`src/rtl/vm2002_if.sv`:
```
// Front-end/back-end bus of the vending-machine core: user coins and selection,
// supplier loads, and the registered dispenser/display outputs.
interface vm2002_if;
  logic [1:0]  coins;
  logic [2:0]  buttons;
  logic        select;
  logic        valid;
  logic [2:0]  item;
  logic [3:0]  count;
  logic [7:0]  cost;
  logic [2:0]  product;
  logic [15:0] balance;
  logic [7:0]  info;
  logic [2:0]  status;

  modport master (
    output coins, buttons, select, valid, item, count, cost,
    input  product, balance, info, status
  );
  modport slave (
    input  coins, buttons, select, valid, item, count, cost,
    output product, balance, info, status
  );
endinterface

```
`src/rtl/vm2002.sv`:
```
// Vending-machine controller core: 8-slot inventory, coin credit, dispense/change.
// Optional 512-cycle inactivity refund is built when VM2002_TIMEOUT_EN is defined.
module vm2002 (
  input  logic      clk,
  input  logic      hrst,
  input  logic      srst,
  vm2002_if.slave   bus
);
  typedef enum logic [1:0] {S_IDLE, S_COLLECT, S_DISPENSE, S_REFUND} state_t;

  localparam logic [2:0] ST_IDLE     = 3'd0;
  localparam logic [2:0] ST_COLLECT  = 3'd1;
  localparam logic [2:0] ST_DISPENSE = 3'd2;
  localparam logic [2:0] ST_REFUND   = 3'd3;
  localparam logic [2:0] ST_SOLDOUT  = 3'd4;
  localparam logic [2:0] ST_INSUFF   = 3'd5;

  state_t          r_state;
  logic [7:0][3:0] r_cnt;
  logic [7:0][7:0] r_cost;
  logic [15:0]     r_amount;
  logic [2:0]      r_product;
  logic [15:0]     r_balance;
  logic [7:0]      r_info;
  logic [2:0]      r_status;
`ifdef VM2002_TIMEOUT_EN
  logic [8:0]      r_timer;
`endif

  logic [15:0] w_coin;
  logic [16:0] w_sum;
  logic [15:0] w_amt;
  logic [2:0]  w_sel;

  // Credit including this cycle's coin, saturated at 16'hFFFF
  always_comb begin
    w_coin = 16'd0;
    case (bus.coins)
      2'b01:   w_coin = 16'd5;
      2'b10:   w_coin = 16'd10;
      2'b11:   w_coin = 16'd25;
      default: w_coin = 16'd0;
    endcase
    w_sum = {1'b0, r_amount} + {1'b0, w_coin};
    w_amt = w_sum[16] ? 16'hFFFF : w_sum[15:0];
    w_sel = bus.buttons;
  end

  always_ff @(posedge clk or posedge hrst) begin
    if (hrst) begin
      r_state   <= S_IDLE;
      r_cnt     <= '0;
      r_cost    <= '0;
      r_amount  <= 16'd0;
      r_product <= 3'd0;
      r_balance <= 16'd0;
      r_info    <= 8'd0;
      r_status  <= ST_IDLE;
`ifdef VM2002_TIMEOUT_EN
      r_timer   <= 9'h1FF;
`endif
    end else if (srst) begin
      r_state   <= S_IDLE;
      r_amount  <= 16'd0;
      r_product <= 3'd0;
      r_balance <= 16'd0;
      r_info    <= 8'd0;
      r_status  <= ST_IDLE;
`ifdef VM2002_TIMEOUT_EN
      r_timer   <= 9'h1FF;
`endif
    end else begin
      r_info    <= r_cost[w_sel];
      r_product <= 3'd0;
      case (r_state)
        S_IDLE: begin
          r_balance <= 16'd0;
          r_status  <= ST_IDLE;
          if (bus.valid) begin
            r_cnt[bus.item]  <= bus.count;
            r_cost[bus.item] <= bus.cost;
          end
          if (w_coin != 16'd0) begin
            r_state   <= S_COLLECT;
            r_status  <= ST_COLLECT;
            r_amount  <= w_coin;
            r_balance <= w_coin;
`ifdef VM2002_TIMEOUT_EN
            r_timer   <= 9'h1FF;
`endif
          end
        end
        S_COLLECT: begin
          if (bus.select) begin
`ifdef VM2002_TIMEOUT_EN
            r_timer <= 9'h1FF;
`endif
            if (r_cnt[w_sel] == 4'd0) begin
              r_status  <= ST_SOLDOUT;
              r_amount  <= w_amt;
              r_balance <= w_amt;
            end else if (w_amt < {8'd0, r_cost[w_sel]}) begin
              r_status  <= ST_INSUFF;
              r_amount  <= w_amt;
              r_balance <= w_amt;
            end else begin
              r_state      <= S_DISPENSE;
              r_status     <= ST_DISPENSE;
              r_product    <= w_sel;
              r_cnt[w_sel] <= r_cnt[w_sel] - 4'd1;
              r_balance    <= w_amt - {8'd0, r_cost[w_sel]};
              r_amount     <= 16'd0;
            end
          end else if (w_coin != 16'd0) begin
            r_status  <= ST_COLLECT;
            r_amount  <= w_amt;
            r_balance <= w_amt;
`ifdef VM2002_TIMEOUT_EN
            r_timer   <= 9'h1FF;
`endif
          end
`ifdef VM2002_TIMEOUT_EN
          else if (r_timer == 9'd0) begin
            r_state   <= S_REFUND;
            r_status  <= ST_REFUND;
            r_balance <= r_amount;
            r_amount  <= 16'd0;
          end else begin
            r_timer   <= r_timer - 9'd1;
            r_status  <= ST_COLLECT;
            r_balance <= r_amount;
          end
`else
          else begin
            r_status  <= ST_COLLECT;
            r_balance <= r_amount;
          end
`endif
        end
        default: begin
          // DISPENSE/REFUND hold for one cycle; coins and loads here are dropped
          r_state   <= S_IDLE;
          r_status  <= ST_IDLE;
          r_balance <= 16'd0;
        end
      endcase
    end
  end

  assign bus.product = r_product;
  assign bus.balance = r_balance;
  assign bus.info    = r_info;
  assign bus.status  = r_status;
endmodule

```
`src/flat_wrapper.sv`:
```
// flat-port wrapper written by rule: the top's interface ports become plain ports
module vm2002_flat 
  (clk, hrst, srst, bus_coins, bus_buttons, bus_select, bus_valid, bus_item, bus_count, bus_cost, bus_product, bus_balance, bus_info, bus_status);
  vm2002_if bus_i ();
  input  logic clk;
  input  logic hrst;
  input  logic srst;
  input wire logic [$bits(bus_i.coins)-1:0] bus_coins;
  input wire logic [$bits(bus_i.buttons)-1:0] bus_buttons;
  input wire logic [$bits(bus_i.select)-1:0] bus_select;
  input wire logic [$bits(bus_i.valid)-1:0] bus_valid;
  input wire logic [$bits(bus_i.item)-1:0] bus_item;
  input wire logic [$bits(bus_i.count)-1:0] bus_count;
  input wire logic [$bits(bus_i.cost)-1:0] bus_cost;
  output wire logic [$bits(bus_i.product)-1:0] bus_product;
  output wire logic [$bits(bus_i.balance)-1:0] bus_balance;
  output wire logic [$bits(bus_i.info)-1:0] bus_info;
  output wire logic [$bits(bus_i.status)-1:0] bus_status;
  assign bus_i.coins = bus_coins;
  assign bus_i.buttons = bus_buttons;
  assign bus_i.select = bus_select;
  assign bus_i.valid = bus_valid;
  assign bus_i.item = bus_item;
  assign bus_i.count = bus_count;
  assign bus_i.cost = bus_cost;
  assign bus_product = bus_i.product;
  assign bus_balance = bus_i.balance;
  assign bus_info = bus_i.info;
  assign bus_status = bus_i.status;
  vm2002 u_core (.clk(clk), .hrst(hrst), .srst(srst), .bus(bus_i));
endmodule
```
`config.mk`:
```
export PLATFORM = asap7
export DESIGN_NAME = vm2002_flat
export DESIGN_NICKNAME = d
export VERILOG_FILES = /design/src/rtl/vm2002_if.sv /design/src/rtl/vm2002.sv /design/src/flat_wrapper.sv
export SDC_FILE = /design/constraint.sdc
export NUM_CORES = 1
export LEC_CHECK = 0
export CORE_MARGIN = 1.2
export CORE_UTILIZATION = 55
export CORNER = BC
export DETAILED_ROUTE_END_ITERATION = 7
export DONT_BUFFER_PORTS = 1
export PLACE_DENSITY_LB_ADDON = 0.2
export SYNTH_ARGS = -nofsm -noshare
export SYNTH_HDL_FRONTEND = slang
export SYNTH_SLANG_ARGS = --single-unit
export TNS_END_PERCENT = 30
```
`constraint.sdc`:
```
# times in ps, capacitances in fF
create_clock -name clk -period 1200 [get_ports clk]
set_input_delay 60 -clock clk [delete_from_list [all_inputs] [get_ports clk]]
set_output_delay 60 -clock clk [all_outputs]
set_load 0.5 [all_outputs]
```
Word level (Yosys, flattened, before mapping)
Index checks and enable logic that the tools add are counted.
- $add $sub $neg: 3
- $lt $le $gt $ge: 5
- equal/unequal tests: 12
- muxes and demuxes: 51
- bitwise logic cells: 1
- reductions and logical operators: 11
- operators by type and width (cell ; count):
    2-to-1 mux 16 bit ; 11
    2-to-1 mux 32 bit ; 4
    bitwise mux 32 bit ; 2
    bitwise mux 64 bit ; 1
    case mux 16 bit (2 select lines) ; 2
    case mux 32 bit (2 select lines) ; 1
    2-to-1 mux 3 bit ; 9
    binary-select mux 8 bit (select 3 bit) ; 1
    demux 4 bit (select 3 bit) ; 2
    demux 8 bit (select 3 bit) ; 1
    2-to-1 mux 8 bit ; 3
    adder 16 x 5 -> 17 bit ; 1
    less-than comparator 16 x 8 -> 1 bit ; 1
    nonzero test 16 bit ; 1
    subtractor 16 x 8 -> 16 bit ; 1
    case mux 5 bit (3 select lines) ; 1
    binary-select mux 4 bit (select 3 bit) ; 1
    2-to-1 mux 4 bit ; 3
    2-to-1 mux 2 bit ; 5
    != test 3 bit (second input constant) ; 3
    less-than comparator 3 x 4 -> 1 bit (second input constant) ; 2
    != test 2 bit (second input constant) ; 4
    >= comparator 3 x 1 -> 1 bit (second input constant) ; 2
    case mux 3 bit (2 select lines) ; 1
    17 further kinds ; 20
- bits in registers: 144
- input bits: 25

Longest topological paths before layout
- depth in word-level cells: 10
- gate-level depth with buffers: 20

Least setup slack after synthesis
OpenSTA, ideal clock, no wires.
- path kind: input to register
- from: input bus_buttons[0]
- to: register u_core.r_balance[7] (netlist: u_core.bus.balance[7])
- arrival time: 486.6 ps
- data required time: 1185.3 ps
- setup slack: 698.7 ps
- stages: 20
- path buffers: 5
- cells stage by stage: BUFx2 > BUFx2 > BUFx2 > BUFx2 > BUFx2 > NAND2x1 > OA211x2 > OA21x2 > OR4x1 > FAx1 > INVx1 > FAx1 > INVx1 > OA211x2 > OA21x2 > MAJx2 > MAJx2 > XNOR2x2 > AND3x1 > OA21x2
- cells in the longest elaborated chain, start to end: 8
- ends and longest elaborated chain (what ; RTL line ; source):
    start: declaration ; flat_wrapper.sv:9 ; input wire logic [$bits(bus_i.buttons)-1:0] bus_buttons;
    binary-select mux 8 bit (select 3 bit) ; vm2002.sv:102, vm2002.sv:111 ;
    2-to-1 mux 8 bit (implied by the code) ; vm2002.sv:102, vm2002.sv:111 ;
    subtractor 16 x 8 -> 16 bit / less-than comparator 16 x 8 -> 1 bit (equally long branches) ; vm2002.sv:111, vm2002.sv:102 ;
    2-to-1 mux 16 bit ; vm2002.sv:102 ; end else if (w_amt < {8'd0, r_cost[w_sel]}) begin
    2-to-1 mux 16 bit (*) ; vm2002.sv:98 ; if (r_cnt[w_sel] == 4'd0) begin
    2-to-1 mux 16 bit (*) ; vm2002.sv:94 ; if (bus.select) begin
    case mux 16 bit (2 select lines) (*) ; vm2002.sv:75 ; case (r_state)
    2-to-1 mux 16 bit (*) ; vm2002.sv:62 ; end else if (srst) begin
    end signal: assignment ; vm2002.sv:87 ; r_balance <= w_coin;
    end signal: assignment ; vm2002.sv:101 ; r_balance <= w_amt;
    end signal: assignment ; vm2002.sv:105 ; r_balance <= w_amt;
    end: declaration ; vm2002.sv:23 ; logic [15:0] r_balance;
Mark *: on every way between the ends. The rest lies on a longest branch, timed or not. The select of a mux whose other input is x is not followed.
A chain may end at the register's enable or synchronous reset.

Worst setup path after layout
- from: register u_core.r_amount[10]
- to: register u_core.r_balance[7] (netlist: u_core.bus.balance[7])
- cells in the longest elaborated chain, start to end: 8
- ends and longest elaborated chain (what ; RTL line ; source):
    start: declaration ; vm2002.sv:21 ; logic [15:0] r_amount;
    start signal: assignment ; vm2002.sv:86 ; r_amount <= w_coin;
    start signal: assignment ; vm2002.sv:100 ; r_amount <= w_amt;
    start signal: assignment ; vm2002.sv:104 ; r_amount <= w_amt;
    adder 16 x 5 -> 17 bit (*) ; vm2002.sv:44 ; w_sum = {1'b0, r_amount} + {1'b0, w_coin};
    2-to-1 mux 16 bit (*) ; vm2002.sv:45 ; w_amt = w_sum[16] ? 16'hFFFF : w_sum[15:0];
    subtractor 16 x 8 -> 16 bit / less-than comparator 16 x 8 -> 1 bit (equally long branches) ; vm2002.sv:111, vm2002.sv:102 ;
    2-to-1 mux 16 bit ; vm2002.sv:102 ;
    2-to-1 mux 16 bit ; vm2002.sv:98 ;
    2-to-1 mux 16 bit (*) ; vm2002.sv:94 ;
    case mux 16 bit (2 select lines) (*) ; vm2002.sv:75 ;
    2-to-1 mux 16 bit (*) ; vm2002.sv:62 ;
Mark *: on every way between the ends. The rest lies on a longest branch, timed or not.

==> reports/results.txt <==
status: finished, final reports clean
switching share of power: 0.329
CORE AREA: 232 um2
vias in the first global route: 8087
Layout fillers: 1214
layout net count: 1098
Yosys warnings: 1
Routed WL: 2720 um
Starting Density: 0.564
final worst path period share: 0.404
Hold Path Class: input pin to register
Final Instance Area: 142 um2
remaining global-route overflow: 0
Peak VDD IR: 1.39 mV
cell count after placement: 1147
synthesized flop and latch total: 144
Clk Latency, worst-skew pair: 64 ps
share of layout cells above drive strength 1: 0.251
RSZ-0062 raised after global routing: no
Final min period: 485 ps
die area: 317 um2
Sw Pwr: 210 uW
die width: 17.8 um
cell area after synthesis: 131 um2
via/cell ratio: 7.80
Cell variety after synth: 42
DR WL/cell: 2.28 um
Multi-input gate area: 65.1 um2
ant diodes: 0
Synth Area per Inst: 0.136 um2
post-route insts no fill: 1195
H-tree depth: 4
Clock Tree Buf Depth: 2
Slew Viols, Final: 0
Via Count: 9323
Reg clk slew, reported paths: 15 ps
utilization after layout: 0.613
Least-Margin Pin Slew: 228 ps
# DRC: 0
I/O Buffers: 0
WP data required: 1247 ps
hold path cells: 1
setup bufs post-CTS: 0
Cells after Synth: 958
combinational fraction of design power: 0.316
CTS root buf: BUFx4
Crit Path Max Fanout: 8
critical path data arrival time: 532 ps
Worst Reg-to-Reg Cells: 17
sum of negative setup slack: 0 ps
post-cts resize count: 0
sequential element share of the synthesized area: 0.418
post-route ant nets: 0
Startpoint Class: register
Leak: 71.8 nW
die height: 17.8 um
share of flip-flops with an asynchronous set or reset: 1.00
Clock Sinks: 144
GRT Util Overall: 0.103
Syn-to-layout area delta: 8.75%
ys flop type: DFFASRHQNx1
first-pass GRT wire length: 4250 um
first drt pass iteration count: 4
cell-internal power: 427 uW
Rows: 56
gpl congestion: 0.611
CTS tree: built
pwr dens: 4480 mW/mm2
number of DRC markers in iteration 0: 258
kind of critical path: register to register
clock share of power: 0.295
largest net degree at the start of global routing: 102
sequential share of power: 0.389
Worst slew margin: 0.288
Final Hold Vio Count: 0
Storage cell area: 54.6 um2
Fmax: 2060 MHz
io pins: 55
DP Area: 135 um2
CP Capture Type: register
half-perimeter wire length after placement: 1860 um
Pwr Total: 637 uW
clock buffer count from CTS: 17
clk_skew: 5.04 ps
final setup vio count: 0
maxcap violations: 0
## path summary, 6_finish.rpt
kind / endpoint / slack [ps] / from
setup / recovery: u_core.bus.balance[7]$_DFF_PP0_ / 715 / u_core.r_amount[10]$_DFFE_PP0P_
hold / removal: u_core.r_amount[3]$_DFFE_PP0P_ / 3 / bus_coins[1]
setup reg to reg: u_core.bus.balance[7]$_DFF_PP0_ / 715 / u_core.r_amount[10]$_DFFE_PP0P_
hold reg to reg: u_core.r_amount[7]$_DFFE_PP0P_ / 45 / u_core.r_amount[7]$_DFFE_PP0P_
max in group asynchronous: u_core.r_cnt[6]$_DFFE_PP0P_ / 1069 / hrst
min in group asynchronous: u_core.bus.info[3]$_DFF_PP0_ / 11 / hrst
## cells in the mapped netlist, drive strengths merged, types with 9 or more instances
library cell,n,area share
OR2,14,0.010
NAND2,122,0.082
NOR2,28,0.019
BUF,67,0.041
AO21,33,0.022
AO22,10,0.010
AO32,65,0.058
AND4,9,0.0070
DFFASRHQN,144,0.42
INV,126,0.042
OR3,26,0.017
AND2,40,0.027
OR4,12,0.0095
OA211,34,0.030
OAI22,12,0.013
OA21,99,0.077
XNOR2,17,0.021
OAI21,18,0.016
AND3,32,0.021
## state kept, by name, indices dropped and copies added (netlist names)
name                flops
u_core.r_state          2
u_core.bus.info         8
u_core.r_amount        16
u_core.bus.balance     16
u_core.r_cost          64
u_core.bus.status       3
u_core.r_cnt           32
u_core.bus.product      3
## worst max-delay path, stage by stage (launching register included)
cell	delay, ps
DFFASRHQNx1	64
OR4x1	36
OR4x2	42
OR3x1	29
OA21x2	23
AND2x2	25
AND2x2	18
FAx1	34
INVx1	18
FAx1	25
INVx1	12
AO32x1	24
OA21x2	19
MAJx2	20
MAJx2	20
XNOR2x2	22
AND3x1	18
OA21x2	15
## metal layers
layer  part of all wire  vias up  GRT usage  wire [um]
M1                    -     3398          -          -
M2                 0.37     5182      0.245       1000
M3                 0.50      662      0.206       1350
M4                 0.10       79     0.0235        283
M5                0.031        2     0.0299         85
M6                    0        0          0          0
M7                    0        -          0          0
## power groups by stage
stage | clock network, mW | registers [mW] | logic [mW]
floorplan | 0 | 0.249 | 0.189
global placement | 0 | 0.251 | 0.196
detailed placement | 0 | 0.251 | 0.197
CTS | 0.189 | 0.248 | 0.200
global route | 0.194 | 0.250 | 0.210
finish | 0.188 | 0.248 | 0.201
## timing repair
action / 4_1_cts / 5_1_grt
hold buffers: 13 / 3
setup endpoints to repair: 0 / 0
hold endpoints to repair: 69 / 5
## cell usage in the layout, fill, tap and decap left out, types with 2 or more instances in the layout
cell type     instances
AOI21x1               8
NAND3x1               2
AND4x1                9
AOI211x1              4
OA22x2                3
AND3x1               32
AO32x1               65
INVx5                 5
INVx3                 3
CKINVDCx5p33          3
BUFx12                3
AO22x1               10
XOR2x2                6
TIEHIx1             144
BUFx2                16
AO33x2                3
OAI21x1              18
INVx1               125
AO221x1               4
BUFx10               16
OA21x2               99
NAND2x1             122
XNOR2x2              16
AND2x2               40
AO21x1               33
OR3x1                26
NOR2x1               28
OAI22x1              12
NOR3x1                5
FAx1                  3
OR4x1                11
AOI22x1               2
MAJx2                 3
DFFASRHQNx1         144
OR2x2                13
OA211x2              34
## kinds of logic after synthesis
logic type,synth area share
buffers and inverters,0.0834
adder cells (fa/ha/maj),0.00770
XOR/XNOR,0.0283
other,0.000335
AND/OR/NAND/NOR,0.203
AO/OA/AOI/OAI,0.260
flip-flops,0.418
## area by class of cell
type,count,area share
multi-input combinational,620,0.458
tie,144,0.0443
clock inverter,11,0.0120
inverter,126,0.0390
sequential,144,0.384
timing repair buffer,17,0.00923
tap,112,0.0230
clock buffer,21,0.0299
## per-stage QoR
step	setup WS, ps	hold WS, ps
final	715	2.80
after global routing	703	0.417
after CTS	720	0.202
after detailed placement	723	45.2
after global placement	730	44.7
after floorplan	699	41.6
Note: power is estimated with default switching activity, not from simulation.
